**config.mk**
```make
export PLATFORM = asap7
export DESIGN_NAME = mac_feeder
export DESIGN_NICKNAME = d
export VERILOG_FILES = /design/src/rtl/mac_feeder.sv
export SDC_FILE = /design/constraint.sdc
export NUM_CORES = 1
export LEC_CHECK = 0
export ABC_AREA = 1
export BUFFER_PORTS_ARGS = -buffer_cell BUFx4_ASAP7_75t_R
export CORE_ASPECT_RATIO = 1.1
export CORE_MARGIN = 1
export CORE_UTILIZATION = 45
export CORNER = TC
export DETAILED_ROUTE_END_ITERATION = 8
export PLACE_DENSITY_LB_ADDON = 0.25
export SYNTH_ARGS = -nofsm -noshare
export SYNTH_HDL_FRONTEND = slang
export SYNTH_SLANG_ARGS = --single-unit
export TNS_END_PERCENT = 1
```
**constraint.sdc**
```tcl
# times in ps, capacitances in fF
create_clock -name CLK -period 1080 [get_ports CLK]
set_clock_uncertainty 15 [all_clocks]
set_input_delay 162 -clock CLK [delete_from_list [all_inputs] [get_ports CLK]]
set_output_delay 162 -clock CLK [all_outputs]
set_load 1 [all_outputs]
```
**src/rtl/mac_feeder.sv**
```systemverilog
// rtl/mac_feeder.sv - operand sequencer driving skewed, zero-padded A/B streams into an NxN systolic MAC array
// Optional stall support is compiled in with MAC_FEEDER_STALL_EN.
module mac_feeder #(
  parameter int N     = 4,
  parameter int K_MAX = 16
) (
  input  logic                       CLK,
  input  logic                       RSTN,
  input  logic                       ld_valid,
  input  logic                       ld_sel,
  input  logic [$clog2(N)-1:0]       ld_idx,
  input  logic [$clog2(K_MAX)-1:0]   ld_k,
  input  logic [3:0]                 ld_data,
  output logic                       ld_ready,
  input  logic                       start,
  input  logic [$clog2(K_MAX):0]     k_len,
  input  logic                       stall,
  output logic [4*N-1:0]             a_edge,
  output logic [4*N-1:0]             b_edge,
  output logic                       mac_en,
  output logic                       mac_upd,
  output logic                       mac_clr,
  output logic                       busy,
  output logic                       run_done,
  output logic                       start_err
);

  localparam int KW = $clog2(K_MAX);
  localparam int CW = $clog2(K_MAX + 2*N);

  typedef enum logic [1:0] {IDLE, CLEAR, RUN, DONE} state_t;

  state_t          state;
  logic [3:0]      a_buf [N][K_MAX];
  logic [3:0]      b_buf [N][K_MAX];
  logic [KW:0]     k_reg;
  logic [CW-1:0]   c;
  logic [CW-1:0]   c_nxt;
  logic [CW-1:0]   last_c;
  logic [4*N-1:0]  a_nxt;
  logic [4*N-1:0]  b_nxt;
  logic            start_ok;

`ifndef MAC_FEEDER_STALL_EN
  logic unused_stall;
  assign unused_stall = stall;
`endif

  assign start_ok = (k_len != '0) && (k_len <= (KW+1)'(K_MAX));
  assign c_nxt    = (state == RUN) ? c + 1'b1 : '0;
  assign last_c   = CW'(k_reg) + CW'(2*N - 3);

  // Edge lane i carries element k = c - i; outside 0..K-1 it is padded with zero.
  always_comb begin
    a_nxt = '0;
    b_nxt = '0;
    for (int i = 0; i < N; i++) begin
      logic [CW-1:0] d;
      d = c_nxt - CW'(i);
      if ((c_nxt >= CW'(i)) && (d < CW'(k_reg))) begin
        a_nxt[4*i +: 4] = a_buf[i][d[KW-1:0]];
        b_nxt[4*i +: 4] = b_buf[i][d[KW-1:0]];
      end
    end
  end

  always_ff @(posedge CLK or negedge RSTN) begin
    if (!RSTN) begin
      for (int i = 0; i < N; i++) begin
        for (int k = 0; k < K_MAX; k++) begin
          a_buf[i][k] <= '0;
          b_buf[i][k] <= '0;
        end
      end
    end else if (ld_valid && (state == IDLE)) begin
      if (ld_sel) b_buf[ld_idx][ld_k] <= ld_data;
      else        a_buf[ld_idx][ld_k] <= ld_data;
    end
  end

  always_ff @(posedge CLK or negedge RSTN) begin
    if (!RSTN) begin
      state     <= IDLE;
      k_reg     <= '0;
      c         <= '0;
      a_edge    <= '0;
      b_edge    <= '0;
      mac_en    <= 1'b0;
      mac_upd   <= 1'b0;
      mac_clr   <= 1'b0;
      busy      <= 1'b0;
      run_done  <= 1'b0;
      start_err <= 1'b0;
      ld_ready  <= 1'b1;
    end else begin
      start_err <= 1'b0;
      case (state)
        IDLE: begin
          if (start) begin
            if (start_ok) begin
              k_reg    <= k_len;
              state    <= CLEAR;
              busy     <= 1'b1;
              ld_ready <= 1'b0;
              mac_clr  <= 1'b1;
              mac_en   <= 1'b1;
              mac_upd  <= 1'b1;
            end else begin
              start_err <= 1'b1;
            end
          end
        end
        CLEAR: begin
          state   <= RUN;
          c       <= c_nxt;
          a_edge  <= a_nxt;
          b_edge  <= b_nxt;
          mac_clr <= 1'b0;
        end
        RUN: begin
`ifdef MAC_FEEDER_STALL_EN
          // Gating enable freezes the array while the held edges wait.
          if (stall) begin
            mac_en  <= 1'b0;
            mac_upd <= 1'b0;
          end else
`endif
          if (c == last_c) begin
            state    <= DONE;
            run_done <= 1'b1;
            a_edge   <= '0;
            b_edge   <= '0;
            mac_en   <= 1'b0;
            mac_upd  <= 1'b0;
          end else begin
            c       <= c_nxt;
            a_edge  <= a_nxt;
            b_edge  <= b_nxt;
            mac_en  <= 1'b1;
            mac_upd <= 1'b1;
          end
        end
        DONE: begin
          state    <= IDLE;
          run_done <= 1'b0;
          busy     <= 1'b0;
          ld_ready <= 1'b1;
          c        <= '0;
        end
        default: state <= IDLE;
      endcase
    end
  end

endmodule

```
**asap7_excerpts/config.mk**
```make
# Excerpt of asap7/config.mk
# The design's config.mk overrides what is set with ?=.
export DONT_USE_CELLS          = *x1p*_ASAP7* *xp*_ASAP7*
export DONT_USE_CELLS          += SDF* ICG*
export IO_PLACER_H             ?= M4
export IO_PLACER_V             ?= M5
export MIN_ROUTING_LAYER       ?= M2
export MIN_CLK_ROUTING_LAYER   ?= M4
export MAX_ROUTING_LAYER       ?= M7
```
**asap7_excerpts/tech.lef**
```lef
# Excerpt of asap7/lef/asap7_tech_1x_201209.lef
LAYER M2
  TYPE ROUTING ;
  DIRECTION HORIZONTAL ;
  WIDTH 0.018 ;
  PITCH 0.045 0.036 ;
END M2
LAYER M3
  TYPE ROUTING ;
  DIRECTION VERTICAL ;
  PITCH 0.036 ;
  WIDTH 0.018 ;
END M3
LAYER M4
  TYPE ROUTING ;
  DIRECTION HORIZONTAL ;
  PITCH 0.048 ;
  WIDTH 0.024 ;
END M4
LAYER M5
  TYPE ROUTING ;
  DIRECTION VERTICAL ;
  PITCH 0.048 ;
  WIDTH 0.024 ;
END M5
LAYER M6
  TYPE ROUTING ;
  DIRECTION HORIZONTAL ;
  PITCH 0.064 ;
  WIDTH 0.032 ;
END M6
LAYER M7
  TYPE ROUTING ;
  DIRECTION VERTICAL ;
  PITCH 0.064 ;
  WIDTH 0.032 ;
  TYPE ROUTING ;
  DIRECTION VERTICAL ;
END M7
# Excerpt of asap7/lef/asap7sc7p5t_28_R_1x_220121a.lef
SITE asap7sc7p5t
  CLASS CORE ;
  SIZE 0.054 BY 0.270 ;
END asap7sc7p5t
```
**asap7_excerpts/setRC.tcl**
```tcl
# Excerpt of asap7/setRC.tcl
# kohm/um and fF/um, for estimates until the routed wires are extracted.
set_layer_rc -layer M2 -resistance 4.62311E-02 -capacitance 1.84542E-01
set_layer_rc -layer M3 -resistance 3.63251E-02 -capacitance 1.53955E-01
set_layer_rc -layer M4 -resistance 2.03083E-02 -capacitance 1.89434E-01
set_layer_rc -layer M5 -resistance 1.93005E-02 -capacitance 1.71593E-01
set_layer_rc -layer M6 -resistance 1.18619E-02 -capacitance 1.76146E-01
set_layer_rc -layer M7 -resistance 1.25311E-02 -capacitance 1.47030E-01
set_wire_rc -signal -resistance 3.23151E-02 -capacitance 1.73323E-01
set_wire_rc -clock -resistance 5.13971E-02 -capacitance 1.44549E-01
```
**asap7_excerpts/cells.lib**
```liberty
/* An excerpt, not the whole library; the values are those that the flow read. Cells: for some kinds
   of gate, the type with the most instances after synthesis of the first run. Some cells of the
   worst setup path after synthesis of the first run are included. Delay tables are given for some
   arcs of that path, cut to the rows and columns near its slews and loads. Of an arc's conditions,
   only those that set its delay on the path are kept. The other tables are samples, cut to their
   first index points. Units and nominal conditions, the same in each file, are given once. Other
   cells, attributes and tables are omitted. */
/* asap7/lib/NLDM/asap7sc7p5t_AO_RVT_TT_nldm_211120.lib.gz */
library (asap7sc7p5t_AO_RVT_TT_nldm_211120) {
  delay_model : table_lookup;
  capacitive_load_unit (1,ff);
  leakage_power_unit : "1pW";
  time_unit : "1ps";
  voltage_unit : "1V";
  nom_temperature : 25;
  nom_voltage : 0.7;
  operating_conditions (PVT_0P7V_25C) {
    process : 1;
    temperature : 25;
    voltage : 0.7;
  }
  cell (AO21x1_ASAP7_75t_R) {
    area : 0.08748;
    leakage_power () {
      value : 121.333;
    }
    pin (Y) {
      direction : output;
      function : "(A1 * A2) + (B)";
    }
    pin (A1) {
      direction : input;
      capacitance : 0.556025;
      rise_capacitance : 0.556025;
      fall_capacitance : 0.547479;
    }
    pin (A2) {
      direction : input;
      capacitance : 0.57002;
      rise_capacitance : 0.57002;
      fall_capacitance : 0.56961;
    }
    pin (B) {
      direction : input;
      capacitance : 0.570737;
      rise_capacitance : 0.56451;
      fall_capacitance : 0.570737;
    }
  }
}
/* asap7/lib/NLDM/asap7sc7p5t_INVBUF_RVT_TT_nldm_220122.lib.gz */
library (asap7sc7p5t_INVBUF_RVT_TT_nldm_211120) {
  lu_table_template (delay_template_7x7_x1) {
    variable_1 : input_net_transition;
    variable_2 : total_output_net_capacitance;
  }
  cell (BUFx2_ASAP7_75t_R) {
    area : 0.0729;
    pin (Y) {
      direction : output;
      function : "A";
      timing () {
        related_pin : "A";
        timing_sense : positive_unate;
        timing_type : combinational;
        cell_fall (delay_template_7x7_x1) {
          index_1 ("5, 10, 20, 40");
          index_2 ("5.76, 11.52");
          values ( \
            "26.7805, 36.4587", \
            "28.4881, 38.1668", \
            "32.0155, 41.7962", \
            "38.7057, 48.4234" \
          );
        }
      }
    }
    pin (A) {
      direction : input;
      capacitance : 0.534279;
      rise_capacitance : 0.534279;
      fall_capacitance : 0.53423;
    }
  }
  cell (INVx1_ASAP7_75t_R) {
    area : 0.04374;
    pin (Y) {
      direction : output;
      function : "!A";
      timing () {
        related_pin : "A";
        timing_sense : negative_unate;
        timing_type : combinational;
        cell_rise (delay_template_7x7_x1) {
          index_1 ("5, 10");
          index_2 ("1.44, 2.88");
          values ( \
            "9.84125, 15.5755", \
            "11.6159, 17.3129" \
          );
        }
        cell_fall (delay_template_7x7_x1) {
          index_1 ("10, 20, 40, 80");
          index_2 ("1.44, 2.88");
          values ( \
            "10.1596, 14.8368", \
            "13.3743, 18.4017", \
            "17.8226, 24.5832", \
            "23.7179, 33.1966" \
          );
        }
      }
    }
    pin (A) {
      direction : input;
      capacitance : 0.619928;
      rise_capacitance : 0.619928;
      fall_capacitance : 0.619647;
    }
  }
}
/* asap7/lib/NLDM/asap7sc7p5t_OA_RVT_TT_nldm_211120.lib.gz */
library (asap7sc7p5t_OA_RVT_TT_nldm_211120) {
  lu_table_template (delay_template_7x7_x1) {
    variable_1 : input_net_transition;
    variable_2 : total_output_net_capacitance;
  }
  cell (OA21x2_ASAP7_75t_R) {
    area : 0.10206;
    leakage_power () {
      value : 177.822;
    }
    pin (Y) {
      direction : output;
      function : "(A1 * B) + (A2 * B)";
      timing () {
        related_pin : "B";
        timing_sense : positive_unate;
        timing_type : combinational;
        when : "(A1 * !A2)";
        cell_rise (delay_template_7x7_x1) {
          index_1 ("10, 20, 40");
          index_2 ("1.44, 2.88");
          values ( \
            "22.9436, 26.6196", \
            "25.2324, 28.9025", \
            "29.2952, 33.0099" \
          );
        }
      }
    }
    pin (A1) {
      direction : input;
      capacitance : 0.554684;
      rise_capacitance : 0.547145;
      fall_capacitance : 0.554684;
    }
    pin (A2) {
      direction : input;
      capacitance : 0.584891;
      rise_capacitance : 0.583924;
      fall_capacitance : 0.584891;
    }
    pin (B) {
      direction : input;
      capacitance : 0.572654;
      rise_capacitance : 0.572654;
      fall_capacitance : 0.565111;
    }
  }
}
/* asap7/lib/NLDM/asap7sc7p5t_SEQ_RVT_TT_nldm_220123.lib */
library (asap7sc7p5t_SEQ_RVT_TT_nldm_220123) {
  power_lut_template (passive_power_template_7x1) {
    variable_1 : input_transition_time;
  }
  cell (DFFASRHQNx1_ASAP7_75t_R) {
    area : 0.37908;
    leakage_power () {
      value : 288.555;
    }
    pin (QN) {
      direction : output;
      function : "IQN";
    }
    pin (CLK) {
      direction : input;
      capacitance : 0.462899;
      rise_capacitance : 0.462899;
      fall_capacitance : 0.461096;
      internal_power () {
        when : "(!D * !RESETN * !SETN * !QN)";
        rise_power (passive_power_template_7x1) {
          index_1 ("5, 10");
          values ( \
            "0.267014, 0.264108" \
          );
        }
      }
    }
    pin (D) {
      direction : input;
      capacitance : 0.561679;
      rise_capacitance : 0.561679;
      fall_capacitance : 0.558755;
    }
    pin (RESETN) {
      direction : input;
      capacitance : 0.73979;
      rise_capacitance : 0.73979;
      fall_capacitance : 0.737324;
    }
    pin (SETN) {
      direction : input;
      capacitance : 1.07945;
      rise_capacitance : 1.07724;
      fall_capacitance : 1.07945;
    }
    ff (IQN,IQNN) {
      clear : "!SETN";
      clocked_on : "CLK";
      next_state : "!D";
      preset : "!RESETN";
    }
  }
}
/* asap7/lib/NLDM/asap7sc7p5t_SIMPLE_RVT_TT_nldm_211120.lib.gz */
library (asap7sc7p5t_SIMPLE_RVT_TT_nldm_211120) {
  lu_table_template (delay_template_7x7_x1) {
    variable_1 : input_net_transition;
    variable_2 : total_output_net_capacitance;
  }
  cell (AND2x2_ASAP7_75t_R) {
    area : 0.08748;
    pin (Y) {
      direction : output;
      function : "(A * B)";
      timing () {
        related_pin : "B";
        timing_sense : positive_unate;
        timing_type : combinational;
        cell_rise (delay_template_7x7_x1) {
          index_1 ("10, 20");
          index_2 ("2.88, 5.76, 11.52");
          values ( \
            "24.6474, 30.9179, 42.684", \
            "27.6689, 33.958, 45.7099" \
          );
        }
      }
    }
    pin (A) {
      direction : input;
      capacitance : 0.483326;
      rise_capacitance : 0.483326;
      fall_capacitance : 0.470103;
    }
    pin (B) {
      direction : input;
      capacitance : 0.526322;
      rise_capacitance : 0.526025;
      fall_capacitance : 0.526322;
    }
  }
  cell (NAND2x1_ASAP7_75t_R) {
    area : 0.08748;
    leakage_power () {
      value : 91.2355;
    }
    pin (Y) {
      direction : output;
      function : "(!A) + (!B)";
      timing () {
        related_pin : "B";
        timing_sense : negative_unate;
        timing_type : combinational;
        cell_rise (delay_template_7x7_x1) {
          index_1 ("10, 20, 40, 80");
          index_2 ("0.72, 1.44, 2.88");
          values ( \
            "10.162, 13.1686, 19.0423", \
            "13.3084, 16.7799, 22.6515", \
            "17.7759, 22.5123, 29.8862", \
            "24.1527, 30.6965, 40.686" \
          );
        }
      }
    }
    pin (A) {
      direction : input;
      capacitance : 0.990183;
      rise_capacitance : 0.990183;
      fall_capacitance : 0.953971;
    }
    pin (B) {
      direction : input;
      capacitance : 0.990331;
      rise_capacitance : 0.988843;
      fall_capacitance : 0.990331;
    }
  }
  cell (OR3x1_ASAP7_75t_R) {
    area : 0.08748;
    pin (Y) {
      direction : output;
      function : "(A) + (B) + (C)";
      timing () {
        related_pin : "C";
        timing_sense : positive_unate;
        timing_type : combinational;
        cell_fall (delay_template_7x7_x1) {
          index_1 ("10, 20, 40");
          index_2 ("0.72, 1.44");
          values ( \
            "29.074, 32.6708", \
            "31.1625, 34.7543", \
            "34.8504, 38.4776" \
          );
        }
      }
    }
    pin (A) {
      direction : input;
      capacitance : 0.591509;
      rise_capacitance : 0.591509;
      fall_capacitance : 0.589412;
    }
    pin (B) {
      direction : input;
      capacitance : 0.553062;
      rise_capacitance : 0.541743;
      fall_capacitance : 0.553062;
    }
    pin (C) {
      direction : input;
      capacitance : 0.553348;
      rise_capacitance : 0.540973;
      fall_capacitance : 0.553348;
    }
  }
}
```
# The excerpt's cells in the synthesized netlist of the first run

Cells by type:

| cell type        | number | area of all instances (um2) |
|---|---|---|
| DFFASRHQNx1      | 562    | 213.043 |
| NAND2x1          | 547    | 47.852 |
| AO21x1           | 531    | 46.452 |
| OA21x2           | 407    | 41.538 |
| BUFx2            | 207    | 15.090 |
| INVx1            | 169    | 7.392 |
| OR3x1            | 40     | 3.499 |
| AND2x2           | 20     | 1.750 |
| other types (27) | 692    | 73.060 |
| all cells        | 3175   | 449.676 |

# Cell delays on the worst setup path before layout of the first run

OpenSTA, ideal clock, no wires.

Path kind: input to register
Arrival at the input port: 162.0 ps

Arcs:

| cell type | pins | edge in and out | slew at the input (ps) | load capacitance (fF) | arc delay (ps) |
|---|---|---|---|---|---|
| INVx1     | A->Y | fall->rise      | 0.0                    | 1.54                  | 8.5 |
| AND2x2    | B->Y | rise->rise      | 15.2                   | 4.67                  | 30.1 |
| INVx1     | A->Y | rise->fall      | 25.5                   | 1.64                  | 15.4 |
| BUFx2     | A->Y | fall->fall      | 17.0                   | 9.12                  | 36.6 |
| OR3x1     | C->Y | fall->fall      | 34.6                   | 0.53                  | 32.9 |
| BUFx2     | A->Y | fall->fall      | 11.4                   | 6.31                  | 29.9 |
| NAND2x1   | B->Y | fall->rise      | 25.4                   | 0.57                  | 13.7 |
| OA21x2    | B->Y | rise->rise      | 17.9                   | 0.56                  | 22.5 |

Data arrival time: 351.7 ps
Data required time: 1046.2 ps
Slack: 694.5 ps

==> run metrics, run 1 <==
outcome complete, but fails checks; violated checks max-slew violations; placed cell count 3903; Pins Over Slew Limit 36; worst min-delay path category flip-flop to flip-flop; total number of placement rows 122; post-synthesis to final-layout area growth 8.47%; Tot GR Track Use 10.8%; total core area 991 um2; remaining design rule violation count 0; main combinational cell family by area after synthesis compound AO/OA/AOI/OAI gates; syn avg cell area 0.142 um2; M3 layer wire length in the routed design 5150 um; number of violations of the max-capacitance limit 0; slew of the pin with the lowest slew margin 345 ps; CP max-delay cell BUFx3; data required time at the worst endpoint 1146 ps; ordered cell list for the critical path INVx2 > NOR2x2 > BUFx3 > NAND2x1 > BUFx3 > BUFx10 > NAND2x1 > MAJx2 > MAJx2 > AOI21x1 > OAI21x1 > OAI21x1; clock tree from TritonCTS built; share of synthesized area occupied by flip-flops and latches 47.4%; number of standard cells in the final layout excluding fillers 3959; WL M4 1020 um; total buffers and inverters traversed by the critical path 4; leading cell types in the layout, fill and taps excluded DFFASRHQNx1 (562), TIEHIx1 (562), NAND2x1 (547); stage delay of the slowest cell on the critical path 89 ps; total gr overflow 0; antenna-violating nets left 0; critical path launch point type flip-flop; maximum resistive drop on vdd 3060 uV; post-layout min period 669 ps; final design area excluding fillers 488 um2; post-CTS repair timing setup buffer count 0; CTS max path bufs 3; die height 35.2 um; Port Buffer Count 58; boundary pin count 60; adder-cell area share of the yosys netlist 0.0584%; Sum Neg Setup Slack 0 ps; leakage power 0.372 uW; post-detail-place hpwl 6240 um; Diodes inserted 0; Setup Slack @ Placement 418 ps; final worst-path setup slack 411 ps; Post-layout nets 3651; setup repair after global routing missed its margin false; count of unique library cells instantiated by Yosys 35; Simple-Gate Fraction of Synth Area 18.3%; DR WL/cell 2.61 um; final clock period utilization by the worst path 62.0%; Max Fclk 1490 MHz; Yosys warnings 1; detailed-router iteration count before antenna repair 4; first-pass GRT wire length 15600 um; count of instances resized after the clock tree is built 0; fraction of final layout cells sized beyond drive strength 1 17.1%; via-per-instance ratio 7.73; Crit path arrival time 735 ps; kind of cell adding the most delay to the critical path buffers and inverters; placement-stage cell area 475 um2; maximum number of pins on one net before global-route repair 153; First DRT Iteration DRCs 565; element type at the critical path end flip-flop; routed length on M2 4040 um; count of vias placed by the detailed router 30586; post-synthesis instance area 450 um2; area fraction in compound gates after synthesis 28.1%; initial core utilization 45.4%; Critical Path Source state[0]$_DFFE_PN0P_; post-synthesis instance total 3175; beginning of the worst register-to-register path state[0]$_DFFE_PN0P_; WL final 10300 um; final hold vios 0; flop2flop setup slack 411 ps; worst reg2reg path depth 12; TritonCTS Sinks 562; largest fanout on the critical path 114; htree depth 1; overall die width 32.1 um; worst setup path endpoint a_edge[1]$_DFFE_PN0P_; register bit count reported by yosys 562; Crit Path Category flip-flop to flip-flop; count of final setup violators 0; synthesized-area fraction occupied by xor and xnor cells 0.431%; cts-stage hold buffer count 0; Max-slew headroom -7.97%; number of global-route vias before repair 26678; stages on the worst setup path 12; number of CTS-inserted buffers 31; clock slew seen by the registers of the worst setup and hold paths 18 ps; power density normalized to cell area 4660 nW/um2; critical register-to-register path endpoint a_edge[1]$_DFFE_PN0P_; Die ar. 1130 um2; Clk Latency, worst-skew pair 105 ps; biggest regs a_buf (256), b_buf (256); root buffer selected by CTS BUFx8; weighted congestion reported at the end of routability-driven placement 0.571
layer usage:
layer | global-route usage, % | share of wire [%] | vias up
M3 | 22.4 | 50 | 1821
M6 | 0 | 0 | 0
M2 | 27.7 | 39 | 17802
M4 | 1.56 | 9.9 | 87
M5 | 1.04 | 1.1 | 0
M1 | - | - | 10876
M7 | 0 | 0 | -
area by class of cell:
type	instances	area, um2
sequential	562	213
clock inverter	15	1.46
multi-input combinational	2202	211
timing repair buffer	89	9.40
clock buffer	41	11.2
tie	562	24.6
inverter	182	8.21
tap	306	8.92
fill	5293	503
logic make-up after synthesis:
logic type	count (synthesis)
xor gates and xnor gates	12
DFF	562
adders and majority gates	2
other	1
and+or+nand+nor	931
AOI/OAI and AO/OA	1257
buffers and inverters	410
worst register-to-register path, delay by kind of cell (launching register included):
kind	cells	stage delay, ps
DFF	1	76
AOI/OAI and AO/OA	3	93
adders and majority gates	2	66
buffers and inverters	4	253
and+or+nand+nor	3	142
cells in the mapped netlist:
| library cell | n | area, um2 |
|---|---|---|
| TIEHIx1 | 1 | 0.0437 |
| XOR2x1 | 1 | 0.175 |
| MAJx2 | 2 | 0.262 |
| OAI21x1 | 138 | 16.1 |
| AND3x1 | 56 | 4.90 |
| AO21x1 | 531 | 46.5 |
| BUFx3 | 9 | 0.787 |
| AO221x1 | 1 | 0.146 |
| OA22x2 | 14 | 2.04 |
| AOI21x1 | 149 | 17.4 |
| AO21x2 | 1 | 0.102 |
| BUFx2 | 207 | 15.1 |
| OR3x1 | 40 | 3.50 |
| AOI211x1 | 5 | 0.875 |
| BUFx6f | 8 | 1.17 |
| OA21x2 | 407 | 41.5 |
| NAND3x1 | 3 | 0.481 |
| AO22x1 | 2 | 0.262 |
| XNOR2x2 | 4 | 0.642 |
| INVx2 | 11 | 0.642 |
| INVx1 | 169 | 7.39 |
| AOI221x1 | 1 | 0.204 |
| NOR2x2 | 4 | 0.583 |
| NAND2x2 | 2 | 0.292 |
| OR2x2 | 1 | 0.0875 |
| NAND2x1 | 547 | 47.9 |
| NOR2x1 | 254 | 22.2 |
| NOR3x1 | 3 | 0.481 |
| BUFx4f | 4 | 0.467 |
| NOR3x2 | 1 | 0.292 |
| AND2x2 | 20 | 1.75 |
| OAI22x1 | 8 | 1.17 |
| DFFASRHQNx1 | 562 | 213 |
| XOR2x2 | 7 | 1.12 |
| INVx3 | 2 | 0.146 |
worst min-delay path by stage:
stage	startpoint	end	slack, ps	cells past startpoint
final	ld_ready$_DFFE_PN1P_	ld_ready$_DFFE_PN1P_	42	1
after global routing	ld_ready$_DFFE_PN1P_	ld_ready$_DFFE_PN1P_	44	1
after global placement	ld_ready$_DFFE_PN1P_	ld_ready$_DFFE_PN1P_	42	1
after floorplan	ld_ready$_DFFE_PN1P_	ld_ready$_DFFE_PN1P_	40	1
after CTS	ld_ready$_DFFE_PN1P_	ld_ready$_DFFE_PN1P_	42	1
after detailed placement	ld_ready$_DFFE_PN1P_	ld_ready$_DFFE_PN1P_	43	1
stage by stage:
step	power, uW	hold slack [ps]	util (%)
floorplan	1680	40.0	-
global placement	1830	41.9	47.9
CTS	2280	42.4	49.2
detailed placement	1840	43.0	47.9
global route	2350	43.6	49.2
finish	2280	41.7	49.2
where the power goes:
| group | switching (uW) | internal (uW) |
|---|---|---|
| Sequential | 45.7 | 602 |
| Combinational | 708 | 473 |
| Clock | 221 | 225 |
No activity file was read; power rests on OpenSTA's default activity.
==> inputs of run 2 (changes only) <==
Clock period 1080 ps to 670 ps, I/O delays scaled along.
==> run 2 against run 1 <==
The run now ends clean. Highest routed layer is now M6. Wire length is 0.51% higher. Via count is 0.41% higher. First-iteration DRC count is 21% higher. Largest cell class unchanged. Utilization is 0.30 points higher.
==> run metrics, run 2 (synthesized netlist as in run 1, its figures left out) <==
data required time at the worst endpoint 738 ps; CP max-delay cell AOI21x1; remaining design rule violation count 0; internal portion of total power 2170 uW; setup repair after global routing missed its margin false; number of violations of the max-capacitance limit 0; filler cell count in the final layout 5220; count of instances resized after the clock tree is built 0; Tot GR Track Use 10.9%; CTS max path bufs 3; largest fanout on the critical path 13; Crit path top cell by count OAI21x1; Die ar. 1130 um2; fraction of final layout cells sized beyond drive strength 1 17.2%; total gr overflow 0; Max-slew headroom 21.6%; Post-Route Hold Slack 9.50 ps; clock tree from TritonCTS built; number of global-route vias before repair 26344; post-detail-place hpwl 6310 um; total core area 991 um2; critical path launch point type flip-flop; element type at the critical path end flip-flop; Diodes inserted 0; clock slew seen by the registers of the worst setup and hold paths 16 ps; ordered cell list for the critical path INVx1 > NAND2x1 > AOI21x1 > XOR2x2 > INVx2 > OAI21x1 > OAI21x1 > NAND2x1 > OAI21x1; area occupied by registers 213 um2; total buffers and inverters traversed by the critical path 2; htree depth 2; Reg power frac 28.0%; DR WL/cell 2.62 um; Crit Path Category flip-flop to flip-flop; switch share 42.1%; First DRT Iteration DRCs 683; part of the total power dissipated in combinational logic 50.8%; Clk Latency, worst-skew pair 96 ps; outcome finished, final reports clean; share of total power in the clock network 21.2%; weighted congestion reported at the end of routability-driven placement 0.566; detailed-router iteration count before antenna repair 5; leading cell types in the layout, fill and taps excluded DFFASRHQNx1 (562), TIEHIx1 (562), NAND2x1 (547); antenna-violating nets left 0; first-pass GRT wire length 15600 um; TritonCTS Sinks 562; count of final setup violators 0; Pins Over Slew Limit 0; leakage power 0.377 uW; slew of the pin with the lowest slew margin 251 ps; number of CTS-inserted buffers 34; number of standard cells in the final layout excluding fillers 3966; maximum resistive drop on vdd 5430 uV; post-synthesis to final-layout area growth 9.12%; WL final 10400 um; placed cell count 3908; final clock period utilization by the worst path 85.1%; via-per-instance ratio 7.74; maximum number of pins on one net before global-route repair 182; total number of placement rows 122; Post-layout nets 3660; root buffer selected by CTS BUFx8; Switching Power 1580 uW; worst min-delay path category primary input to asynchronous set/reset pin; Max Fclk 1750 MHz; cts-stage hold buffer count 1; post-layout min period 570 ps; die height 35.2 um; Port Buffer Count 58; boundary pin count 60; stage delay of the slowest cell on the critical path 104 ps; power density normalized to cell area 7640 nW/um2; combined area of the multi-input logic cells 211 um2; final hold vios 0; overall die width 32.1 um; biggest regs a_buf (256), b_buf (256); initial core utilization 45.4%; Sum Neg Setup Slack 0 ps; Crit path arrival time 638 ps; count of vias placed by the detailed router 30711; post-CTS repair timing setup buffer count 0; kind of cell adding the most delay to the critical path compound AO/OA/AOI/OAI gates
run 2: cell types whose count changed in the layout (fill, tap and decap cells not counted), moves of 2 or more:
| cell | previous run | this run |
|---|---|---|
| INVx4 | 6 | 1 |
| BUFx24 | 0 | 2 |
| BUFx3 | 23 | 26 |
| BUFx2 | 2 | 4 |
| BUFx16f | 28 | 32 |
| BUFx8 | 5 | 9 |
| INVx3 | 9 | 3 |
run 2: final timing paths:
kind,to,depth (start not counted),startpoint,slack [ps]
worst min-delay path,a_buf[109]$_DFFE_PN0P_,2,RSTN,9
worst max register to register,a_edge[13]$_DFFE_PN0P_,9,state[1]$_DFFE_PN0P_,100
max in group asynchronous,a_buf[84]$_DFFE_PN0P_,4,RSTN,400
worst max-delay path,a_edge[13]$_DFFE_PN0P_,9,state[1]$_DFFE_PN0P_,100
min in group CLK,start_err$_DFF_PN0_,2,start,15
worst min register to register,ld_ready$_DFFE_PN1P_,1,ld_ready$_DFFE_PN1P_,41
run 2: worst reg2reg max path, stage by stage, from the launching register on:
cell         delay [ps]
DFFASRHQNx1          83
INVx1                19
NAND2x1              73
AOI21x1             111
XOR2x2               94
INVx2                49
OAI21x1              23
OAI21x1              13
NAND2x1              49
OAI21x1              26
run 2: final cells by class:
type / count / share of cell area [%]
clock buffer: 52 / 2.79
clock inverter: 5 / 0.157
inverter: 182 / 1.67
multi-input combinational: 2202 / 43.0
sequential: 562 / 43.4
tap: 306 / 1.82
tie: 562 / 5.01
timing repair buffer: 95 / 2.15
run 2: per-layer routing:
layer	vias to the layer above	wire length, um	global-route usage, %
M7	-	0	0
M6	0	2	0
M4	95	1060	2.30
M1	10891	-	-
M5	2	115	1.12
M3	1819	5160	22.4
M2	17904	4040	27.6
run 2: stage by stage:
stage	setup slack (ps)	area (um2)	power, uW	utilization [%]
final	99.8	491	3750	49.5
after global placement	112	476	2970	48.1
after CTS	104	491	3760	49.5
after floorplan	289	474	2700	-
after detailed placement	113	476	2970	48.1
after global routing	87.3	491	3880	49.5
run 2: power groups by stage:
stage               Sequential (uW)  Combinational (uW)  Clock (uW)
floorplan                      1040                1660           0
CTS                            1050                1910         799
global route                   1050                2000         830
detailed placement             1070                1900           0
finish                         1050                1900         794
global placement               1070                1900           0
==> inputs of run 3 (changes only) <==
Settings changed: PLACE_DENSITY_LB_ADDON 0.25 to 0.12.
Clock period 670 ps to 738 ps, I/O delays scaled along.
==> run 3 against run 2 <==
Sequential share of layout area rose by 0.15 points. Critical path depth rose by 1. Largest cell class unchanged. Non-clock buffer count fell by 5. Clock power fell by 13%. Highest routed layer is now M7.
==> run metrics, run 3 (synthesized netlist as in run 1, its figures left out) <==
outcome finished, final reports clean; placed cell count 3904; power density normalized to cell area 6910 nW/um2; Crit Path Category flip-flop to flip-flop; TritonCTS Sinks 562; setup repair after global routing missed its margin false; Crit path arrival time 643 ps; Max Fclk 1690 MHz; CP max-delay cell DFFASRHQNx1; total gr overflow 0; remaining design rule violation count 0; final hold vios 0; post-synthesis to final-layout area growth 8.75%; First DRT Iteration DRCs 726; worst min-delay path category primary input to asynchronous set/reset pin; number of global-route vias before repair 28191; leading cell types in the layout, fill and taps excluded DFFASRHQNx1 (562), TIEHIx1 (562), NAND2x1 (547); Post-Route Hold Slack 10.6 ps; stage delay of the slowest cell on the critical path 120 ps; first-pass GRT wire length 16400 um; total number of placement rows 122; root buffer selected by CTS BUFx8; die height 35.2 um; largest fanout on the critical path 171; WL final 10900 um; count of instances resized after the clock tree is built 0; post-layout min period 590 ps; Crit path top cell by count AO21x1; Die ar. 1130 um2; critical path launch point type flip-flop; detailed-router iteration count before antenna repair 4; via-per-instance ratio 7.86; total core area 991 um2; Sum Neg Setup Slack 0 ps; weighted congestion reported at the end of routability-driven placement 0.572; cts-stage hold buffer count 0; Max-slew headroom 17.6%; CTS max path bufs 3; Diodes inserted 0; number of violations of the max-capacitance limit 0; count of final setup violators 0; fraction of final layout cells sized beyond drive strength 1 17.2%; initial core utilization 45.4%; htree depth 2; Clk Latency, worst-skew pair 96 ps; post-CTS repair timing setup buffer count 0; number of standard cells in the final layout excluding fillers 3964; maximum resistive drop on vdd 5580 uV; DR WL/cell 2.75 um; element type at the critical path end flip-flop; biggest regs a_buf (256), b_buf (256); ordered cell list for the critical path INVx3 > BUFx3 > NOR2x2 > BUFx10 > AO21x1 > AO21x1 > AO21x1 > AOI21x1 > NOR2x1 > OAI21x1; data required time at the worst endpoint 791 ps; filler cell count in the final layout 5182; Pins Over Slew Limit 0; slew of the pin with the lowest slew margin 264 ps; antenna-violating nets left 0; Post-layout nets 3655; boundary pin count 60; share of the core filled with cells 49.4%; number of CTS-inserted buffers 34; overall die width 32.1 um; maximum number of pins on one net before global-route repair 172; post-detail-place hpwl 6630 um; leakage power 0.373 uW; clock slew seen by the registers of the worst setup and hold paths 17 ps; Tot GR Track Use 11.5%; count of vias placed by the detailed router 31138; total power after layout 3380 uW; final clock period utilization by the worst path 80.0%; clock tree from TritonCTS built; Port Buffer Count 58
-- run 3: cell count changes in the layout (fill, tap and decap cells not counted), moves of 2 or more --
cell	previous run	this run
BUFx10	10	6
BUFx3	26	22
INVx3	3	7
INVx4	1	4
BUFx16f	32	30
BUFx24	2	0
BUFx8	9	11
-- run 3: per-stage QoR --
step                      area [um2]  worst slack, ps
after global placement           475              174
after floorplan                  474              357
after detailed placement         475              171
final                            489              148
after global routing             489              126
after CTS                        489              158
-- run 3: metal layers --
| layer | global-route usage, % | part of all wire [%] | wire (um) | vias to the layer above |
|---|---|---|---|---|
| M7 | 0.0737 | 0.064 | 7 | - |
| M6 | 0 | 0 | 0 | 2 |
| M5 | 1.33 | 1.4 | 152 | 2 |
| M4 | 1.92 | 8.9 | 966 | 118 |
| M3 | 24.4 | 51 | 5550 | 1824 |
| M2 | 28.1 | 39 | 4230 | 18308 |
| M1 | - | - | - | 10884 |
-- run 3: report_power, final --
part	leakage [uW]	total, uW	internal (uW)	switching, uW
Clock	0.0205	692	359	333
Combinational	0.246	1730	691	1040
Sequential	0.107	954	882	72.5
-- run 3: cell type report --
cell class | count | area (um2) | area share [%]
timing repair buffer | 90 | 9.61 | 1.96
tie | 562 | 24.6 | 5.03
clock inverter | 13 | 1.39 | 0.283
inverter | 182 | 8.21 | 1.68
multi-input combinational | 2202 | 211 | 43.1
clock buffer | 47 | 12.4 | 2.53
tap | 306 | 8.92 | 1.82
sequential | 562 | 213 | 43.6
-- run 3: worst paths after layout --
check	to	startpoint	depth (start not counted)	slack (ps)
worst min-delay path	a_buf[16]$_DFFE_PN0P_	RSTN	1	11
worst min register to register	ld_ready$_DFFE_PN1P_	ld_ready$_DFFE_PN1P_	1	42
min in group CLK	start_err$_DFF_PN0_	start	2	26
worst max register to register	a_edge[7]$_DFFE_PN0P_	c[0]$_DFFE_PN0P_	10	148
max in group asynchronous	ld_ready$_DFFE_PN1P_	RSTN	2	460
worst max-delay path	a_edge[7]$_DFFE_PN0P_	c[0]$_DFFE_PN0P_	10	148
-- run 3: critical path, delay by kind of cell (launching register included) --
kind | cells | cell delay (ps)
simple gates | 2 | 60
compound gates | 5 | 129
flops | 1 | 120
buf+inv | 3 | 189
